The PDK used here is IHP SG13G2 with a modified .lib file: the timing, capacitance and power values were changed, while the .lef, .gds and wire RC files are unchanged. All results below are for the modified .lib, and differ from what the original PDK gives.

### src/rtl/instr_fetch_unit.sv
// instr_fetch_unit: PC holder and instruction fetch front end.
// Runs a req/ack fetch from instruction memory and presents the instruction to
// decode over valid/ready. The decoder's redirect controls are sampled when the
// instruction is accepted, and they select the next PC.
// Optional feature macro: FETCH_MISALIGN_TRAP_EN. When it is defined, a target
// whose low two bits are not zero halts the unit and raises misalign.
module instr_fetch_unit #(
  parameter logic [31:0] RESET_PC = 32'h0000_0000
) (
  input  logic        clk,
  input  logic        reset,
  output logic        imem_req,
  output logic [31:0] imem_addr,
  input  logic        imem_ack,
  input  logic [31:0] imem_rdata,
  output logic        instr_valid,
  input  logic        instr_ready,
  output logic [31:0] instr,
  output logic [6:0]  op,
  output logic [2:0]  funct3,
  output logic [31:0] pc,
  output logic [31:0] pc_plus4,
  input  logic        Branch,
  input  logic        Jump,
  input  logic        Jalr,
  input  logic [31:0] ImmExt,
  input  logic [31:0] ALUResult,
  output logic [31:0] instr_count,
  output logic        misalign
);

  localparam logic [31:0] NOP = 32'h0000_0013;

`ifdef FETCH_MISALIGN_TRAP_EN
  typedef enum logic [1:0] {S_IDLE, S_FETCH, S_HOLD, S_HALT} state_t;
`else
  typedef enum logic [1:0] {S_IDLE, S_FETCH, S_HOLD} state_t;
`endif

  state_t      state_q, state_d;
  logic [31:0] pc_q, pc_d;
  logic [31:0] instr_q, instr_d;
  logic [31:0] count_q, count_d;
  logic        req_q, valid_q;
  logic [31:0] next_pc;
`ifdef FETCH_MISALIGN_TRAP_EN
  logic        misalign_q, misalign_d;
`endif

  // Redirect target selection: jalr beats branch/jump, which beat the fall-through.
  always_comb begin
    if (Jalr) begin
      next_pc = ALUResult & 32'hFFFF_FFFE;
    end else if (Branch | Jump) begin
      next_pc = pc_q + ImmExt;
    end else begin
      next_pc = pc_q + 32'd4;
    end
`ifndef FETCH_MISALIGN_TRAP_EN
    // Without the trap, targets are silently forced to word alignment.
    next_pc[1:0] = 2'b00;
`endif
  end

  // Next-state logic for the FSM and the PC, instruction and counter registers.
  always_comb begin
    state_d = state_q;
    pc_d    = pc_q;
    instr_d = instr_q;
    count_d = count_q;
`ifdef FETCH_MISALIGN_TRAP_EN
    misalign_d = misalign_q;
`endif
    case (state_q)
      S_IDLE: state_d = S_FETCH;
      S_FETCH: begin
        if (imem_ack) begin
          instr_d = imem_rdata;
          state_d = S_HOLD;
        end
      end
      S_HOLD: begin
        if (instr_ready) begin
          pc_d    = next_pc;
          count_d = count_q + 32'd1;
          state_d = S_FETCH;
`ifdef FETCH_MISALIGN_TRAP_EN
          if (next_pc[1:0] != 2'b00) begin
            state_d    = S_HALT;
            misalign_d = 1'b1;
          end
`endif
        end
      end
`ifdef FETCH_MISALIGN_TRAP_EN
      S_HALT: state_d = S_HALT;
`endif
      default: state_d = S_IDLE;
    endcase
  end

  // State and datapath registers; the handshake outputs are registered from the next state.
  always_ff @(posedge clk) begin
    if (reset) begin
      state_q <= S_IDLE;
      pc_q    <= RESET_PC;
      instr_q <= NOP;
      count_q <= 32'd0;
      req_q   <= 1'b0;
      valid_q <= 1'b0;
`ifdef FETCH_MISALIGN_TRAP_EN
      misalign_q <= 1'b0;
`endif
    end else begin
      state_q <= state_d;
      pc_q    <= pc_d;
      instr_q <= instr_d;
      count_q <= count_d;
      req_q   <= (state_d == S_FETCH);
      valid_q <= (state_d == S_HOLD);
`ifdef FETCH_MISALIGN_TRAP_EN
      misalign_q <= misalign_d;
`endif
    end
  end

  assign imem_req    = req_q;
  assign imem_addr   = pc_q;
  assign instr_valid = valid_q;
  assign instr       = instr_q;
  assign op          = instr_q[6:0];
  assign funct3      = instr_q[14:12];
  assign pc          = pc_q;
  assign pc_plus4    = pc_q + 32'd4;
  assign instr_count = count_q;
`ifdef FETCH_MISALIGN_TRAP_EN
  assign misalign    = misalign_q;
`else
  assign misalign    = 1'b0;
`endif

endmodule

### config.mk
export PLATFORM = ihp-sg13g2
export DESIGN_NAME = instr_fetch_unit
export DESIGN_NICKNAME = d
export VERILOG_FILES = /design/src/rtl/instr_fetch_unit.sv
export SDC_FILE = /design/constraint.sdc
export NUM_CORES = 1
export LEC_CHECK = 0
export ABC_AREA = 1
export BUFFER_PORTS_ARGS = -buffer_cell sg13g2_buf_2
export CAP_MARGIN = 40
export CORE_MARGIN = 22
export CORE_UTILIZATION = 52
export DETAILED_ROUTE_END_ITERATION = 7
export GPL_ROUTABILITY_DRIVEN = 0
export LIB_FILES = /design/modified/sg13g2_stdcell_typ_1p20V_25C.lib
export PLACE_DENSITY = 0.83
export SLEW_MARGIN = 20
export SYNTH_ARGS = -nofsm -noshare
export SYNTH_HDL_FRONTEND = slang
export SYNTH_SLANG_ARGS = --single-unit
### constraint.sdc
create_clock -name clk -period 5.9 [get_ports clk]
set_input_delay 0.295 -clock clk [delete_from_list [all_inputs] [get_ports clk]]
set_output_delay 0.295 -clock clk [all_outputs]
set_load 0.03 [all_outputs]
### ihp-sg13g2_excerpts/config.mk
# Some lines of ihp-sg13g2/config.mk
# The design's config.mk overrides what is set with ?=.
export DONT_USE_CELLS += \
sg13g2_lgcp_1 \
sg13g2_sighold \
sg13g2_slgcp_1 \
sg13g2_dfrbp_2
export CORE_MARGIN ?= 17.5
export PLACE_DENSITY ?= 0.65
export MIN_ROUTING_LAYER    ?= Metal2
export MAX_ROUTING_LAYER    ?= Metal5
### ihp-sg13g2_excerpts/tech.lef
# Some lines of ihp-sg13g2/lef/sg13g2_tech.lef
LAYER Metal1
  TYPE ROUTING ;
  DIRECTION HORIZONTAL ;
  PITCH 0.42 ;
  WIDTH 0.16 ;
END Metal1
LAYER Metal2
  TYPE ROUTING ;
  DIRECTION VERTICAL ;
  PITCH 0.48 ;
  WIDTH 0.20 ;
END Metal2
LAYER Metal3
  TYPE ROUTING ;
  DIRECTION HORIZONTAL ;
  PITCH 0.42 ;
  WIDTH 0.20 ;
END Metal3
LAYER Metal4
  TYPE ROUTING ;
  DIRECTION VERTICAL ;
  PITCH 0.48 ;
  WIDTH 0.20 ;
END Metal4
LAYER Metal5
  TYPE ROUTING ;
  DIRECTION HORIZONTAL ;
  PITCH 0.42 ;
  WIDTH 0.20 ;
END Metal5
# Some lines of ihp-sg13g2/lef/sg13g2_stdcell.lef
SITE CoreSite
  CLASS CORE ;
  SIZE 0.48 BY 3.78 ;
END CoreSite
### ihp-sg13g2_excerpts/setRC.tcl
# Some lines of ihp-sg13g2/setRC.tcl
# kohm/um and pF/um, for estimates until the routed wires are extracted.
set_layer_rc -layer Metal2 -resistance 2.53519E-03 -capacitance 1.69121E-04
set_layer_rc -layer Metal3 -resistance 1.54329E-03 -capacitance 1.82832E-04
set_layer_rc -layer Metal4 -resistance 6.31424E-04 -capacitance 1.66454E-04
set_layer_rc -layer Metal5 -resistance 6.84051E-04 -capacitance 8.57431E-05
set_wire_rc -signal -resistance 2.07259E-03 -capacitance 1.73072E-04
set_wire_rc -clock -resistance 2.48603E-03 -capacitance 1.44812E-04
### ihp-sg13g2_excerpts/modified/cells.lib
/* Modified .lib (not the original IHP SG13G2 values) */
/* Excerpt of the modified library that the flow read. It holds, for a selection of cell families,
   the type with the most instances after synthesis of the first run. Some cells of the worst setup
   path after layout of the first run are included. Delay tables are given for some arcs of that
   path, cut to the rows and columns near its slews and loads. Further tables are examples, with
   their first few index points only. Everything else is left out. */
/* /design/modified/sg13g2_stdcell_typ_1p20V_25C.lib (modified) */
library (sg13g2_stdcell_typ_1p20V_25C) {
  delay_model : table_lookup;
  capacitive_load_unit (1,pf);
  leakage_power_unit : "1pW";
  time_unit : "1ns";
  voltage_unit : "1V";
  nom_voltage : 1.2;
  power_lut_template (POWER_7x7ds1) {
    variable_1 : input_transition_time;
    variable_2 : total_output_net_capacitance;
  }
  lu_table_template (TIMING_DELAY_7x7ds1) {
    variable_1 : input_net_transition;
    variable_2 : total_output_net_capacitance;
  }
  power_lut_template (passive_POWER_7x1ds1) {
    variable_1 : input_transition_time;
  }
  cell (sg13g2_a21oi_1) {
    area : 9.072;
    cell_leakage_power : 232.388;
    pin (Y) {
      direction : "output";
      function : "!((A1*A2)+B1)";
      timing () {
        related_pin : "A1";
        timing_sense : negative_unate;
        timing_type : combinational;
        cell_rise (TIMING_DELAY_7x7ds1) {
          index_1 ("0.0186, 0.0966");
          index_2 ("0.001, 0.0234, 0.039");
          values ( \
            "0.064267, 0.244823, 0.368168", \
            "0.0995275, 0.289292, 0.413218" \
          );
        }
      }
    }
    pin (A1) {
      direction : "input";
      capacitance : 0.00421949;
    }
    pin (A2) {
      direction : "input";
      capacitance : 0.00426929;
    }
    pin (B1) {
      direction : "input";
      capacitance : 0.00402961;
    }
  }
  cell (sg13g2_and2_1) {
    area : 9.072;
    cell_leakage_power : 167.884;
    pin (X) {
      direction : "output";
      function : "(A*B)";
      timing () {
        related_pin : "A";
        timing_sense : positive_unate;
        timing_type : combinational;
        cell_rise (TIMING_DELAY_7x7ds1) {
          index_1 ("0.0186, 0.0966");
          index_2 ("0.001, 0.0234, 0.039");
          values ( \
            "0.0722643, 0.147239, 0.194876", \
            "0.107351, 0.183387, 0.23094" \
          );
        }
      }
    }
    pin (A) {
      direction : "input";
      capacitance : 0.00376299;
    }
    pin (B) {
      direction : "input";
      capacitance : 0.00375346;
    }
  }
  cell (sg13g2_buf_1) {
    area : 7.2576;
    cell_leakage_power : 125.761;
    pin (X) {
      direction : "output";
      function : "A";
    }
    pin (A) {
      direction : "input";
      capacitance : 0.00337245;
    }
  }
  cell (sg13g2_buf_2) {
    area : 9.072;
    pin (X) {
      direction : "output";
      function : "A";
      timing () {
        related_pin : "A";
        timing_sense : positive_unate;
        timing_type : combinational;
        cell_fall (TIMING_DELAY_7x7ds1) {
          index_1 ("0.0186, 0.0966");
          index_2 ("0.001, 0.0468, 0.078");
          values ( \
            "0.0659315, 0.132373, 0.170322", \
            "0.105115, 0.172961, 0.211002" \
          );
        }
      }
    }
    pin (A) {
      direction : "input";
      capacitance : 0.0039027;
    }
  }
  cell (sg13g2_dfrbpq_1) {
    area : 48.9888;
    cell_leakage_power : 1215.03;
    pin (Q) {
      direction : "output";
      function : "IQ";
      timing () {
        related_pin : "CLK";
        timing_sense : non_unate;
        timing_type : rising_edge;
        cell_rise (TIMING_DELAY_7x7ds1) {
          index_1 ("0.0186, 0.0966");
          index_2 ("0.0234, 0.039, 0.0648, 0.108");
          values ( \
            "0.35449, 0.423795, 0.538787, 0.730054", \
            "0.415523, 0.485014, 0.599434, 0.790827" \
          );
        }
      }
    }
    pin (CLK) {
      direction : "input";
      capacitance : 0.00387755;
      internal_power () {
        rise_power (passive_POWER_7x1ds1) {
          index_1 ("0.0186, 0.0966, 0.174");
          values ( \
            "0.00894791, 0.00863501, 0.00865639" \
          );
        }
      }
    }
    pin (D) {
      direction : "input";
      capacitance : 0.00198747;
    }
    pin (RESET_B) {
      direction : "input";
      capacitance : 0.00712132;
    }
    ff (IQ,IQN) {
      clear : "RESET_B'";
      clocked_on : "CLK";
      next_state : "D";
    }
  }
  cell (sg13g2_inv_1) {
    area : 5.4432;
    cell_leakage_power : 138.607;
    pin (Y) {
      direction : "output";
      function : "!(A)";
      timing () {
        related_pin : "A";
        timing_sense : negative_unate;
        timing_type : combinational;
        cell_fall (TIMING_DELAY_7x7ds1) {
          index_1 ("0.0186, 0.0966, 0.174, 0.3294");
          index_2 ("0.001, 0.0234");
          values ( \
            "0.0186908, 0.0678193", \
            "0.0373031, 0.110779", \
            "0.0473824, 0.142781", \
            "0.06013, 0.19067" \
          );
        }
      }
      internal_power () {
        related_pin : "A";
        rise_power (POWER_7x7ds1) {
          index_1 ("0.0186, 0.0966, 0.174");
          index_2 ("0.001, 0.0234");
          values ( \
            "0.00163984, 0.00210873", \
            "0.00163935, 0.00184772", \
            "0.00183751, 0.00178756" \
          );
        }
      }
    }
    pin (A) {
      direction : "input";
      capacitance : 0.00372769;
    }
  }
  cell (sg13g2_nand2_1) {
    area : 7.2576;
    cell_leakage_power : 126.743;
    pin (Y) {
      direction : "output";
      function : "!(A*B)";
    }
    pin (A) {
      direction : "input";
      capacitance : 0.00366513;
    }
    pin (B) {
      direction : "input";
      capacitance : 0.00378221;
    }
  }
  cell (sg13g2_nand2_2) {
    area : 10.8864;
    pin (Y) {
      direction : "output";
      function : "!(A*B)";
      timing () {
        related_pin : "A";
        timing_sense : negative_unate;
        timing_type : combinational;
        cell_fall (TIMING_DELAY_7x7ds1) {
          index_1 ("0.0966, 0.174, 0.3294");
          index_2 ("0.001, 0.0468, 0.078");
          values ( \
            "0.0681299, 0.237839, 0.332067", \
            "0.0846432, 0.28818, 0.388189", \
            "0.10687, 0.367384, 0.484295" \
          );
        }
      }
    }
    pin (A) {
      direction : "input";
      capacitance : 0.00710136;
    }
    pin (B) {
      direction : "input";
      capacitance : 0.00725568;
    }
  }
  cell (sg13g2_nor2_1) {
    area : 7.2576;
    cell_leakage_power : 98.679;
    pin (Y) {
      direction : "output";
      function : "!(A+B)";
      internal_power () {
        related_pin : "B";
        rise_power (POWER_7x7ds1) {
          index_1 ("0.0186, 0.0966, 0.174");
          index_2 ("0.001, 0.0234, 0.039");
          values ( \
            "0.00163174, 0.00193694, 0.00193878", \
            "0.00157081, 0.00175191, 0.00177786", \
            "0.00168337, 0.00173576, 0.00174966" \
          );
        }
      }
    }
    pin (A) {
      direction : "input";
      capacitance : 0.00319271;
    }
    pin (B) {
      direction : "input";
      capacitance : 0.00306501;
    }
  }
  cell (sg13g2_nor3_2) {
    area : 16.3296;
    pin (Y) {
      direction : "output";
      function : "!(A+B+C)";
      timing () {
        related_pin : "C";
        timing_sense : negative_unate;
        timing_type : combinational;
        cell_rise (TIMING_DELAY_7x7ds1) {
          index_1 ("0.0966, 0.174, 0.3294");
          index_2 ("0.001, 0.0468, 0.078");
          values ( \
            "0.0855187, 0.347892, 0.51757", \
            "0.103063, 0.385541, 0.555149", \
            "0.127167, 0.458554, 0.633309" \
          );
        }
      }
    }
    pin (A) {
      direction : "input";
      capacitance : 0.00604767;
    }
    pin (B) {
      direction : "input";
      capacitance : 0.00603939;
    }
    pin (C) {
      direction : "input";
      capacitance : 0.00585044;
    }
  }
  cell (sg13g2_o21ai_1) {
    area : 9.072;
    cell_leakage_power : 177.296;
    pin (Y) {
      direction : "output";
      function : "!((A1+A2)*B1)";
      timing () {
        related_pin : "A1";
        timing_sense : negative_unate;
        timing_type : combinational;
        cell_rise (TIMING_DELAY_7x7ds1) {
          index_1 ("0.0186, 0.0966");
          index_2 ("0.001, 0.0234");
          values ( \
            "0.106946, 0.357803", \
            "0.152557, 0.409651" \
          );
        }
      }
    }
    pin (A1) {
      direction : "input";
      capacitance : 0.00367499;
    }
    pin (A2) {
      direction : "input";
      capacitance : 0.00364125;
    }
    pin (B1) {
      direction : "input";
      capacitance : 0.0034985;
    }
  }
  cell (sg13g2_tiehi) {
    area : 7.2576;
    cell_leakage_power : 102.777;
    pin (L_HI) {
      direction : "output";
      function : "1";
    }
  }
  cell (sg13g2_xnor2_1) {
    area : 14.5152;
    cell_leakage_power : 350.581;
    pin (Y) {
      direction : "output";
      function : "!(A^B)";
      timing () {
        related_pin : "B";
        timing_sense : non_unate;
        timing_type : combinational;
        cell_rise (TIMING_DELAY_7x7ds1) {
          index_1 ("0.0186, 0.0966");
          index_2 ("0.001, 0.0234");
          values ( \
            "0.061282, 0.234273", \
            "0.0980708, 0.28109" \
          );
        }
      }
    }
    pin (A) {
      direction : "input";
      capacitance : 0.00601532;
    }
    pin (B) {
      direction : "input";
      capacitance : 0.00544449;
    }
  }
}
# results with the modified .lib
# Word level (Yosys, flattened, before mapping)
# Index checks and enable logic that the tools add are counted.
[totals] register_bits=98 output_inout_bits=173 word_cells=22
[op_classes] addsub=3 n_eq_ne=4 mux=5 bitwise_logic=1 n_reduce_logical=3
[ops] cell="$mux 32" n=2
[ops] cell="$add 32x1->32 const B" n=1
[ops] cell="$add 32x3->32 const B" n=1
[ops] cell="$add 32x32->32" n=1
[ops] cell="$pmux 2 s3" n=1
[ops] cell="$eq 2x1->1 const B" n=2
[ops] cell="$eq 2x2->1 const B" n=2
[ops] cell="$mux 2" n=2
[ops] cell="$reduce_and 2->1" n=2
[ops] cell="$logic_not 2->1" n=1
[ops] cell="$or 1x1->1" n=1

# Depth between registers and ports, before layout
# Gate-level depths: netlist of the first run.
[depth] ltp_word=3 ltp_mapped=37 mapped_depth_nobuf=37

# Worst setup path before layout of the first run
# OpenSTA, ideal clock, no wires.
[synth_path] path_type="register -> register" start="register pc_q[2] (netlist: imem_addr[2])" end="register pc_q[30] (netlist: imem_addr[30])" setup_time_ns=0.205 arrival_time_ns=4.505 t_required_ns=5.695 path_slack_ns=1.190 path_stages_with_launch=34 period_less_slack_ns=4.710 path_cell_list="dfrbpq_1 inv_4 nor2_2 nand2_2 nor2b_2 nand2_2 nor2_2 nand2_2 nor2_2 nand2_2 nor2b_2 nand2_2 nor2_2 nand2_2 nor2_2 nand2_2 nor2_2 nand2_2 nor2_2 nand2_2 nor2_2 nand2_2 nor2_2 nand2_2 nor2_2 nand2_2 nor3_2 nand2_2 xnor2_1 nor2_1 nor2_1 nor2b_1 nor2b_1 nor2_1"
[synth_between] elab_chain_cells=3 elab_cells_between_ends=4 classes_between="add/sub (2); mux (2)"
[synth_lines] element="from (decl)" line_no="41" source="logic [31:0] pc_q, pc_d;"
[synth_lines] element="from (signal assigned)" line_no="116" source="pc_q <= pc_d;"
[synth_lines] element="$add 32x3->32"
[synth_lines] element="named net pc_plus4[30]" line_no="22" source="output logic [31:0] pc_plus4,"
[synth_lines] element="$mux 32" line_no="54" source="end else if (Branch | Jump) begin"
[synth_lines] element="$mux 32" line_no="52" source="if (Jalr) begin"
# The timed path passes the listed nets, and every way through them passes these cells.
# A chain may end at the register's enable or synchronous reset.

# Final worst setup path of the first run
[layout_path] start="register pc_q[3] (netlist: imem_addr[3])" end="output port pc_plus4[31]"
[layout_between] elab_chain_cells=1
[layout_lines] element="$add 32x3->32" line_no="134" source="assign pc_plus4 = pc_q + 32'd4;"
[layout_lines] element="to (decl)" line_no="22"
# No other way between the ends.

# Cells and area after synthesis of the first run, for the excerpt's cell types
[synth_cell_usage] lib_cell="nor2_1" n=242 total_area_um2=1756.3
[synth_cell_usage] lib_cell="inv_1" n=117 total_area_um2=636.9
[synth_cell_usage] lib_cell="dfrbpq_1" n=96 total_area_um2=4702.9
[synth_cell_usage] lib_cell="buf_1" n=83 total_area_um2=602.4
[synth_cell_usage] lib_cell="a21oi_1" n=57 total_area_um2=517.1
[synth_cell_usage] lib_cell="xnor2_1" n=43 total_area_um2=624.2
[synth_cell_usage] lib_cell="nand2_1" n=29 total_area_um2=210.5
[synth_cell_usage] lib_cell="nand2_2" n=26 total_area_um2=283.0
[synth_cell_usage] lib_cell="and2_1" n=21 total_area_um2=190.5
[synth_cell_usage] lib_cell="o21ai_1" n=10 total_area_um2=90.7
[synth_cell_usage] lib_cell="nor3_2" n=3 total_area_um2=49.0
[synth_cell_usage] lib_cell="tiehi" n=1 total_area_um2=7.3
[synth_cell_usage] lib_cell="other types (16)" n=236 total_area_um2=2401.9
[synth_cell_usage] lib_cell="all cells" n=964 total_area_um2=12072.7

# Slew, load and delay along the final worst setup path of the first run
# Extracted parasitics: loads include the wires, and delays are computed at the effective capacitance, not at the whole load.
[layout_launch] path_type="register -> output" launch_clock_arrival_ns=0.3949
[layout_path_arcs] lib_cell="dfrbpq_1" arc="CLK to Q" edges="rise to rise" wire_delay_in_ns=0.0000 input_slew_ns=0.0377 load_pF=0.0398 arc_delay_ns=0.4423 out_arrival_ns=0.8372
[layout_path_arcs] lib_cell="inv_1" arc="A to Y" edges="rise to fall" wire_delay_in_ns=0.0005 input_slew_ns=0.2662 load_pF=0.0064 arc_delay_ns=0.0828 out_arrival_ns=0.9204
[layout_path_arcs] lib_cell="nor2_2" arc="B to Y" edges="fall to rise" wire_delay_in_ns=0.0000 input_slew_ns=0.0601 load_pF=0.0230 arc_delay_ns=0.1427 out_arrival_ns=1.0631
[layout_path_arcs] lib_cell="nand2_2" arc="A to Y" edges="rise to fall" wire_delay_in_ns=0.0002 input_slew_ns=0.1387 load_pF=0.0134 arc_delay_ns=0.1278 out_arrival_ns=1.1912
[layout_path_arcs] lib_cell="nor2b_2" arc="A to Y" edges="fall to rise" wire_delay_in_ns=0.0002 input_slew_ns=0.0997 load_pF=0.0172 arc_delay_ns=0.1296 out_arrival_ns=1.3209
[layout_path_arcs] lib_cell="nand2_2" arc="A to Y" edges="rise to fall" wire_delay_in_ns=0.0002 input_slew_ns=0.1183 load_pF=0.0138 arc_delay_ns=0.1229 out_arrival_ns=1.4441
[layout_path_arcs] lib_cell="nor2_2" arc="B to Y" edges="fall to rise" wire_delay_in_ns=0.0001 input_slew_ns=0.1008 load_pF=0.0157 arc_delay_ns=0.1306 out_arrival_ns=1.5748
[layout_path_arcs] lib_cell="nand2_2" arc="A to Y" edges="rise to fall" wire_delay_in_ns=0.0002 input_slew_ns=0.1116 load_pF=0.0133 arc_delay_ns=0.1186 out_arrival_ns=1.6936
[layout_path_arcs] lib_cell="nor2_2" arc="B to Y" edges="fall to rise" wire_delay_in_ns=0.0001 input_slew_ns=0.1008 load_pF=0.0149 arc_delay_ns=0.1270 out_arrival_ns=1.8206
[layout_path_arcs] lib_cell="nand2_2" arc="A to Y" edges="rise to fall" wire_delay_in_ns=0.0001 input_slew_ns=0.1077 load_pF=0.0124 arc_delay_ns=0.1140 out_arrival_ns=1.9347
[layout_path_arcs] lib_cell="nor2b_2" arc="A to Y" edges="fall to rise" wire_delay_in_ns=0.0001 input_slew_ns=0.0964 load_pF=0.0151 arc_delay_ns=0.1202 out_arrival_ns=2.0549
[layout_path_arcs] lib_cell="nand2_2" arc="A to Y" edges="rise to fall" wire_delay_in_ns=0.0001 input_slew_ns=0.1081 load_pF=0.0132 arc_delay_ns=0.1170 out_arrival_ns=2.1720
[layout_path_arcs] lib_cell="[... 8 more ...]"
[layout_path_arcs] lib_cell="nor2_2" arc="B to Y" edges="fall to rise" wire_delay_in_ns=0.0002 input_slew_ns=0.1064 load_pF=0.0170 arc_delay_ns=0.1386 out_arrival_ns=3.3471
[layout_path_arcs] lib_cell="nand2_2" arc="A to Y" edges="rise to fall" wire_delay_in_ns=0.0002 input_slew_ns=0.1193 load_pF=0.0130 arc_delay_ns=0.1200 out_arrival_ns=3.4674
[layout_path_arcs] lib_cell="nor2_2" arc="B to Y" edges="fall to rise" wire_delay_in_ns=0.0001 input_slew_ns=0.1000 load_pF=0.0166 arc_delay_ns=0.1345 out_arrival_ns=3.6019
[layout_path_arcs] lib_cell="nand2_2" arc="A to Y" edges="rise to fall" wire_delay_in_ns=0.0002 input_slew_ns=0.1158 load_pF=0.0141 arc_delay_ns=0.1230 out_arrival_ns=3.7251
[layout_path_arcs] lib_cell="nor2_2" arc="B to Y" edges="fall to rise" wire_delay_in_ns=0.0001 input_slew_ns=0.1047 load_pF=0.0162 arc_delay_ns=0.1346 out_arrival_ns=3.8598
[layout_path_arcs] lib_cell="nand2_2" arc="A to Y" edges="rise to fall" wire_delay_in_ns=0.0001 input_slew_ns=0.1152 load_pF=0.0188 arc_delay_ns=0.1410 out_arrival_ns=4.0010
[layout_path_arcs] lib_cell="nor3_2" arc="C to Y" edges="fall to rise" wire_delay_in_ns=0.0002 input_slew_ns=0.1396 load_pF=0.0205 arc_delay_ns=0.2119 out_arrival_ns=4.2130
[layout_path_arcs] lib_cell="nand2_2" arc="A to Y" edges="rise to fall" wire_delay_in_ns=0.0002 input_slew_ns=0.2085 load_pF=0.0139 arc_delay_ns=0.1503 out_arrival_ns=4.3636
[layout_path_arcs] lib_cell="nor2b_2" arc="A to Y" edges="fall to rise" wire_delay_in_ns=0.0002 input_slew_ns=0.1124 load_pF=0.0061 arc_delay_ns=0.0870 out_arrival_ns=4.4507
[layout_path_arcs] lib_cell="xnor2_1" arc="B to Y" edges="rise to rise" wire_delay_in_ns=0.0000 input_slew_ns=0.0719 load_pF=0.0097 arc_delay_ns=0.1566 out_arrival_ns=4.6074
[layout_path_arcs] lib_cell="inv_1" arc="A to Y" edges="rise to fall" wire_delay_in_ns=0.0000 input_slew_ns=0.1662 load_pF=0.0101 arc_delay_ns=0.0841 out_arrival_ns=4.6916
[layout_path_arcs] lib_cell="buf_2" arc="A to X" edges="fall to fall" wire_delay_in_ns=0.0001 input_slew_ns=0.0600 load_pF=0.0339 arc_delay_ns=0.1346 out_arrival_ns=4.8263
[layout_capture] arrival_time_ns=4.8267 t_required_ns=5.6050 path_slack_ns=0.7783

# results with the modified .lib
==> impl_results.md, run 1 <==
* Run status: finished with violations
* Violated checks: fanout limit
* Worst-path clk slew at 40 ps
* Mean Syn Cell Area at 12.5 µm²
* Detailed-routing iteration count for the pre-antenna-repair pass at 4
* Initial Utilization at 0.525
* Synth Instances at 964
* Global-route wire length before repair at 44800 µm
* TritonCTS clock tree: done
* Total routing resource utilization after global routing at 0.101
* Area share of xor/xnor cells in the synthesized design at 0.0649
* Clock root cell: buf_8
* Fill cell count at 1240
* Die width at 196 µm
* Top-Level Pins at 276
* Worst relative slew slack at 0.871
* Worst skew pair latency at 400 ps
* Number of violations reported at the end of detailed-routing iteration 0 at 393
* Cell row count at 40
* Core box area at 23000 µm²
* Count of unique library cells instantiated by Yosys at 28
* Final critical-path share of the clock period at 0.868
* Number of tap cells inserted at 0
* Pre-CTS WS at 1140 ps
* Overall via count from detail_route at 6750
* Final Cell Area at 15700 µm²
* HPWL reported at the end of detailed placement at 25100 µm
* Most prevalent standard cell on the critical path: nand2_2
* Fin. max-slew vios at 0
* Number of setup violations in the final report at 0
* Die footprint at 38600 µm²
* Combined flip-flop and latch cell area at 4700 µm²
* Largest family of logic cells by synthesized area: simple AND/OR/NAND/NOR gates
* Avg Vias per Cell at 5.14
* Critical Path Fanout Max at 7
* Maximum buffer depth of the clock tree at 2
* Fraction of the mapped netlist area in compound gates at 0.0858
* Number of global-route vias before repair at 6688
* Remaining global-route overflow at 0
* Metal3 wire length at 12800 µm
* Area of the mapped netlist at 12100 µm²
* Most frequently used flop master after synthesis: dfrbpq_1
* Avg WL per Cell at 22.6 µm
* H-tree depth at 4
* Unrepaired setup endpoints after global routing: false
* Multiplexer share of the synthesized area at 0
* Antenna diode count at 0
* Worst path max stage delay at 440 ps
* Die Height at 196 µm
* Fraction of final layout cells sized beyond drive strength 1 at 0.261
* Number of buffers inserted during clock tree synthesis at 17
* Antenna violations before repair at 0
* Required @ worst endpoint at 5610 ps
* Area of placed instances at 15000 µm²
* Maximum vdd drop at 2.90 mV
* Count of nets left with antenna violations after detail routing at 0
* Simple-gate portion of the synthesized area at 0.351
* Maximum number of pins on one net before global-route repair at 17
* Nature of the critical path endpoint: output pin
* Sequential area share after synthesis at 0.390
* Length of routed wiring on Metal2 at 16200 µm
* Total detailed-routing wirelength at 29600 µm
* Critical path's slowest cell: dfrbpq_1
* Final clock skew at 6.61 ps
* Crit path kind: reg -> out
* Leakage Power at 904 nW
* Fin nets at 1417
* Sinks on Clock Net at 96
* Worst Setup Slack, final at 778 ps
* Post-cts hold buffer count at 0
* Detailed-route DRC error count at 0
* Yosys synthesis warning count at 1
* Final critical delay including setup and external delays at 5120 ps
* Timing-limited maximum frequency at 0.195 GHz
* Pwr/cell area at 96.1 nW/µm²
* Hold Fails Final Rpt at 0
* Number of maximum-capacitance constraint violations at 0
* Total of flip-flops plus latches after synthesis at 96
* Crit path DAT at 4830 ps
* Routed wire length on Metal4 at 658 µm
* Kind of path behind the tightest hold check: in -> reg
* Cts repair resizes at 0
* Max-fanout violation count at 1
* Type of origin of the critical path: flip-flop
* Number of port buffers at 264
* Total setup buffers inserted after CTS at 0
* Post-synthesis to final-layout area growth at 30.1%
* Area taken by multi-input logic gates at 6050 µm²
* Total Power at 1.51 mW
* Setup_tns at 0 ps
* Transition at the pin with the smallest max-transition slack at 324 ps
-- state kept, by name, indices dropped and copies added, names as in the netlist --
register and count:
imem_addr 30, instr 32, instr_count 32, state_q 2
-- cell type report --
cell class | count | share of cell area
multi-input combinational | 658 | 0.386
sequential | 96 | 0.299
inverter | 125 | 0.0445
tie | 103 | 0.0476
clock buffer | 17 | 0.0477
timing repair buffer | 313 | 0.175
-- final timing paths --
kind / from / to / slack (ps) / cells after the start
worst min-delay path: imem_rdata[9] / instr[9]$_SDFFE_PP0P_ / 130 / 3
worst min register to register: instr[26]$_SDFFE_PP0P_ / instr[26]$_SDFFE_PP0P_ / 500 / 2
worst max-delay path: imem_addr[3]$_SDFFE_PP0P_ / pc_plus4[31] / 780 / 31
worst max register to register: imem_addr[3]$_SDFFE_PP0P_ / imem_addr[31]$_SDFFE_PP0P_ / 1090 / 33
-- logic make-up (layout without fill, tap and decap cells) --
| family | Yosys count | count (layout) |
|---|---|---|
| and+or+nand+nor | 505 | 505 |
| buffers and inverters | 208 | 455 |
| xor gates and xnor gates | 54 | 54 |
| AOI/OAI and AO/OA | 99 | 99 |
| DFF | 96 | 96 |
| other | 2 | 103 |
-- cell usage in the layout, fill, tap and decap left out --
cell type,count
nor3_1,100
a221oi_1,21
nor2b_2,8
xor2_1,11
buf_2,264
nor2_1,242
nand3_1,2
buf_16,16
a21oi_1,57
inv_2,7
buf_8,1
nand2b_2,1
tiehi,96
xnor2_1,43
nor3_2,3
a21o_1,2
nand2_1,29
and2_1,21
nor2b_1,45
nand4_1,5
nand2_2,26
inv_4,1
buf_1,49
and4_1,1
nand2b_1,7
tielo,7
inv_1,117
nor2_2,15
dfrbpq_1,96
a22oi_1,9
o21ai_1,10
-- per-layer routing --
layer | part of all wire | track usage
Metal2 | 0.54 | 0.258
Metal3 | 0.43 | 0.158
Metal4 | 0.022 | 0
Metal5 | 0 | 0
-- through the flow --
stage	utilization	cells	hold WS, ps
floorplan	-	1065	465
global route	0.683	1312	118
detailed placement	0.650	1295	481
global placement	0.650	1295	473
CTS	0.683	1312	106
finish	0.683	1312	135
-- cells in the mapped netlist, types with 2 or more instances --
master,count,share of area
nand3_1,2,0.0015
nand2_1,29,0.017
buf_1,83,0.050
inv_2,7,0.0042
nand2_2,26,0.023
a21oi_1,57,0.043
nand4_1,5,0.0045
a221oi_1,21,0.025
a22oi_1,9,0.0081
inv_1,117,0.053
nor2b_1,45,0.034
nor3_1,100,0.075
o21ai_1,10,0.0075
xnor2_1,43,0.052
nor2_2,15,0.014
nor2_1,242,0.15
nand2b_1,7,0.0053
nor2b_2,8,0.0084
a21o_1,2,0.0021
nor3_2,3,0.0041
xor2_1,11,0.013
dfrbpq_1,96,0.39
and2_1,21,0.016
-- worst max-delay path, delay by kind of cell, from the launching register on --
kind | cells | cell delay (ps)
buffers and inverters | 3 | 290
xor gates and xnor gates | 1 | 160
and+or+nand+nor | 27 | 3520
DFF | 1 | 440
-- power breakdown --
group,switching [mW],internal (mW)
logic,0.137,0.0641
registers,0.0141,0.732
clock network,0.254,0.306
total,0.405,1.10
(Power assumes the default switching activity.)
==> inputs of run 2 (changes only) <==
--- a/config.mk
+++ b/config.mk
@@ -13,7 +13,7 @@
 export DETAILED_ROUTE_END_ITERATION = 7
 export GPL_ROUTABILITY_DRIVEN = 0
 export LIB_FILES = /design/modified/sg13g2_stdcell_typ_1p20V_25C.lib
-export PLACE_DENSITY = 0.83
+export PLACE_DENSITY = 0.9
 export SLEW_MARGIN = 20
 export SYNTH_ARGS = -nofsm -noshare
 export SYNTH_HDL_FRONTEND = slang
# results with the modified .lib
==> impl_results.md, run 2 (same netlist as run 1, synthesis figures left out) <==
* Final critical-path share of the clock period at 0.866
* Number of violations reported at the end of detailed-routing iteration 0 at 347
* Kind of path behind the tightest hold check: in -> reg
* Die footprint at 38600 µm²
* Portion of total power attributed to sequential cells at 0.496
* Timing-limited maximum frequency at 0.196 GHz
* Length of routed wiring on Metal2 at 15900 µm
* Detailed-routing iteration count for the pre-antenna-repair pass at 4
* Number of buffers and inverters on the critical path at 3
* Uppermost routed layer: Metal4
* Core box area at 23000 µm²
* Leakage Power at 935 nW
* Fraction of final layout cells sized beyond drive strength 1 at 0.261
* Fin cells at 1309
* Avg WL per Cell at 22.3 µm
* Total routing resource utilization after global routing at 0.0997
* Top-Level Pins at 276
* Number of cells in the design after placement at 1292
* Total setup buffers inserted after CTS at 0
* Switching power summed over all nets at 0.400 mW
* Path length in cells of the critical path at 31
* Worst hold slack at 137 ps
* Post-cts hold buffer count at 0
* Critical Path Fanout Max at 7
* Internal cell power at 1.10 mW
* Initial Utilization at 0.525
* Maximum vdd drop at 1.79 mV
* Fin nets at 1414
* Cell row count at 40
* Transition at the pin with the smallest max-transition slack at 332 ps
* Routed wire length on Metal4 at 739 µm
* Area of placed instances at 14900 µm²
* Max-fanout violation count at 1
* Die Height at 196 µm
* Maximum number of pins on one net before global-route repair at 17
* Number of buffers inserted during clock tree synthesis at 17
* Power share of the combinational group at 0.133
* Detailed-route DRC error count at 0
* Number of global-route vias before repair at 6573
* Crit path DAT at 4820 ps
* Most prevalent standard cell on the critical path: nand2_2
* Global-route wire length before repair at 44300 µm
* Total detailed-routing wirelength at 29200 µm
* Final critical delay including setup and external delays at 5110 ps
* Setup_tns at 0 ps
* TritonCTS clock tree: done
* H-tree depth at 4
* Final clock skew at 4.51 ps
* Sinks on Clock Net at 96
* Cts repair resizes at 0
* Most common library cell in the layout ignoring fill and taps: buf_2
* Number of maximum-capacitance constraint violations at 0
* Required @ worst endpoint at 5610 ps
* Avg Vias per Cell at 5.13
* Hold Fails Final Rpt at 0
* Count of nets left with antenna violations after detail routing at 0
* Run status: finished with violations
* HPWL reported at the end of detailed placement at 24600 µm
* Pwr/cell area at 95.9 nW/µm²
* Worst-path clk slew at 40 ps
* Critical path's slowest cell: dfrbpq_1
* Number of setup violations in the final report at 0
* Power share of the clock group at 0.371
* Number of port buffers at 264
* Type of origin of the critical path: flip-flop
* Worst path max stage delay at 440 ps
* Unrepaired setup endpoints after global routing: false
* Antenna violations before repair at 0
* Switching Fraction at 0.266
* Worst hold stages at 3
* Worst relative slew slack at 0.867
* Die width at 196 µm
* Post-synthesis to final-layout area growth at 29.9%
* Antenna diode count at 0
* Remaining global-route overflow at 0
* Worst skew pair latency at 400 ps
* Number of tap cells inserted at 0
* Nature of the critical path endpoint: output pin
* Crit path kind: reg -> out
* Most used cells in the layout excluding fill and tap cells: 264 x buf_2, 242 x nor2_1, 117 x inv_1
* Overall via count from detail_route at 6715
* Maximum buffer depth of the clock tree at 2
* Clock root cell: buf_8
* Worst R2R Path Depth at 33
* Gate family responsible for the most delay along the worst path: simple AND/OR/NAND/NOR gates
* Fin. max-slew vios at 0
* Metal3 wire length at 12600 µm
* Final Cell Area at 15700 µm²
* Violated checks: fanout limit
[run 2: cell count changes in the layout (fill, tap and decap cells not counted)]
cell and change:
buf_1 -3
[run 2: worst paths after layout]
kind,start,endpoint,slack (ps)
worst max-delay path,imem_addr[3]$_SDFFE_PP0P_,pc_plus4[31],790
worst min-delay path,imem_rdata[15],instr[15]$_SDFFE_PP0P_,140
worst min register to register,instr[16]$_SDFFE_PP0P_,instr[16]$_SDFFE_PP0P_,500
worst max register to register,imem_addr[3]$_SDFFE_PP0P_,imem_addr[31]$_SDFFE_PP0P_,1060
[run 2: layout make-up]
| type | instances | area (µm²) |
|---|---|---|
| sequential | 96 | 4700 |
| clock buffer | 17 | 749 |
| multi-input combinational | 658 | 6050 |
| inverter | 125 | 699 |
| tie | 103 | 748 |
| fill | 1146 | 7320 |
| timing repair buffer | 310 | 2730 |
[run 2: per-layer routing]
metal / up-vias / GRT usage
Metal2: 2946 / 0.251
Metal1: 3660 / -
Metal3: 109 / 0.156
Metal4: 0 / 0.00335
Metal5: - / 0
[run 2: through the flow]
step	worst slack, ps	power, mW	utilization
2_1_floorplan	1190	0.887	-
3_3_place_gp	1290	0.947	0.649
3_5_place_dp	1130	0.952	0.649
4_1_cts	778	1.51	0.682
5_1_grt	303	1.56	0.682
6_report	789	1.50	0.682
[run 2: power groups by stage]
stage,clock (mW),sequential (mW),combinational [mW]
floorplan,0,0.770,0.118
global route,0.594,0.748,0.219
CTS,0.570,0.746,0.198
global placement,0,0.753,0.194
finish,0.558,0.746,0.200
detailed placement,0,0.754,0.197
[run 2: worst register-to-register path: cells and delay by family, from the launching register on]
kind	cells	stage delay (ps)
AO/OA/AOI/OAI	1	130
XOR/XNOR	1	140
buffers and inverters	1	90
flip-flops	1	440
AND/OR/NAND/NOR	30	3850
==> inputs of run 3 (changes only) <==
--- a/config.mk
+++ b/config.mk
@@ -6,7 +6,7 @@
 export NUM_CORES = 1
 export LEC_CHECK = 0
 export ABC_AREA = 1
-export BUFFER_PORTS_ARGS = -buffer_cell sg13g2_buf_2
+export BUFFER_PORTS_ARGS = -buffer_cell sg13g2_buf_1
 export CAP_MARGIN = 40
 export CORE_MARGIN = 22
 export CORE_UTILIZATION = 52
==> constraint.sdc (replaced) <==
create_clock -name clk -period 5.9 [get_ports clk]
set_input_delay 0.295 -clock clk [delete_from_list [all_inputs] [get_ports clk]]
set_output_delay 0.295 -clock clk [all_outputs]
set_load 0.01 [all_outputs]
# results with the modified .lib
==> impl_results.md, run 3 (same netlist as run 1, synthesis figures left out) <==
* Top-Level Pins at 276
* Number of port buffers at 264
* Worst relative slew slack at 0.840
* Number of tap cells inserted at 0
* Crit path DAT at 4750 ps
* Number of buffers inserted during clock tree synthesis at 17
* H-tree depth at 4
* Antenna violations before repair at 0
* Total detailed-routing wirelength at 29300 µm
* Setup_tns at 0 ps
* Final critical delay including setup and external delays at 5040 ps
* Number of global-route vias before repair at 6768
* Critical path startpoint: imem_addr[2]$_SDFFE_PP0P_
* Crit Reg-Reg Startpoint: imem_addr[2]$_SDFFE_PP0P_
* Critical path's slowest cell: dfrbpq_1
* Total Power at 1.47 mW
* Fill cell count at 1219
* Cell row count at 40
* Antenna diode count at 0
* Core box area at 23000 µm²
* Type of origin of the critical path: flip-flop
* Number of violations reported at the end of detailed-routing iteration 0 at 340
* Final critical-path share of the clock period at 0.855
* Critical Path Fanout Max at 6
* Fraction of final layout cells sized beyond drive strength 1 at 0.0595
* Hold path startpoint: imem_rdata[19]
* Number of setup violations in the final report at 0
* Final clock skew at 6.62 ps
* Crit path kind: reg -> out
* Remaining global-route overflow at 0
* Avg Vias per Cell at 5.16
* Kind of path behind the tightest hold check: in -> reg
* Post-cts hold buffer count at 0
* HPWL reported at the end of detailed placement at 24700 µm
* Sinks on Clock Net at 96
* Number of maximum-capacitance constraint violations at 0
* Required @ worst endpoint at 5610 ps
* Violated checks: fanout limit
* Max-fanout violation count at 1
* Transition at the pin with the smallest max-transition slack at 401 ps
* Count of nets left with antenna violations after detail routing at 0
* Detailed-route DRC error count at 0
* Run status: finished with violations
* Timing-limited maximum frequency at 0.198 GHz
* TritonCTS clock tree: done
* Detailed-routing iteration count for the pre-antenna-repair pass at 5
* Total setup buffers inserted after CTS at 0
* Total routing resource utilization after global routing at 0.102
* Hold Fails Final Rpt at 0
* Initial Utilization at 0.525
* Maximum vdd drop at 1.20 mV
* Overall via count from detail_route at 6769
* Die footprint at 38600 µm²
* Most common library cell in the layout ignoring fill and taps: buf_1
* Pwr/cell area at 96.5 nW/µm²
* Avg WL per Cell at 22.3 µm
* Global-route wire length before repair at 45200 µm
* Leakage Power at 955 nW
* Nature of the critical path endpoint: output pin
* Clock root cell: buf_8
* Post-synthesis to final-layout area growth at 26.0%
* Fin. max-slew vios at 0
* Die width at 196 µm
* Fraction of the core area covered by cells at the end of the flow at 0.661
* Maximum number of pins on one net before global-route repair at 17
* Die Height at 196 µm
* Worst path max stage delay at 440 ps
* Unrepaired setup endpoints after global routing: false
* Worst-path clk slew at 40 ps
* Most prevalent standard cell on the critical path: nand2_2
* Most used cells in the layout excluding fill and tap cells: 312 x buf_1, 242 x nor2_1, 117 x inv_1
* Maximum buffer depth of the clock tree at 2
* Worst skew pair latency at 400 ps
* Cts repair resizes at 0
* Fin nets at 1416
-- run 3: power by group --
part           total, mW  internal (mW)  switching [mW]
registers          0.746          0.732          0.0135
clock network      0.561          0.307           0.254
logic              0.162         0.0536           0.108
total               1.47           1.09           0.376
-- run 3: path summary, 6_finish.rpt --
path / end / slack [ps] / cells after the start
max: pc_plus4[31] / 860 / 31
min: instr[19]$_SDFFE_PP0P_ / 130 / 3
max reg2reg: imem_addr[31]$_SDFFE_PP0P_ / 1130 / 33
min reg2reg: instr[7]$_SDFFE_PP0P_ / 500 / 2
-- run 3: layer usage --
metal / wire (µm) / track usage / vias to the layer above
Metal1: - / - / 3669
Metal2: 15700 / 0.264 / 2922
Metal4: 1130 / 0.000693 / 4
Metal3: 12400 / 0.154 / 174
Metal5: 19 / 0 / -
-- run 3: cell type report --
cell class,count,area [µm²],share of cell area
inverters,125,699,0.0459
multi-input cells,658,6050,0.398
repair buffers,312,2260,0.149
clock buffers,17,749,0.0492
tie cells,103,748,0.0491
flip-flops and latches,96,4700,0.309
-- run 3: through the flow --
step | instances | instance area, µm² | setup slack (ps) | hold slack [ps]
2_1_floorplan | 1065 | 12800 | 1650 | 465
3_3_place_gp | 1294 | 14500 | 1280 | 469
3_5_place_dp | 1294 | 14500 | 1170 | 479
4_1_cts | 1311 | 15200 | 834 | 95.2
5_1_grt | 1311 | 15200 | 442 | 99.7
6_report | 1311 | 15200 | 858 | 130
-- run 3: critical path: cells and delay by family (launching register included) --
kind / cells / cell delay [ps]
buffers and inverters: 3 / 240
xor gates and xnor gates: 1 / 160
and+or+nand+nor: 27 / 3520
DFF: 1 / 440
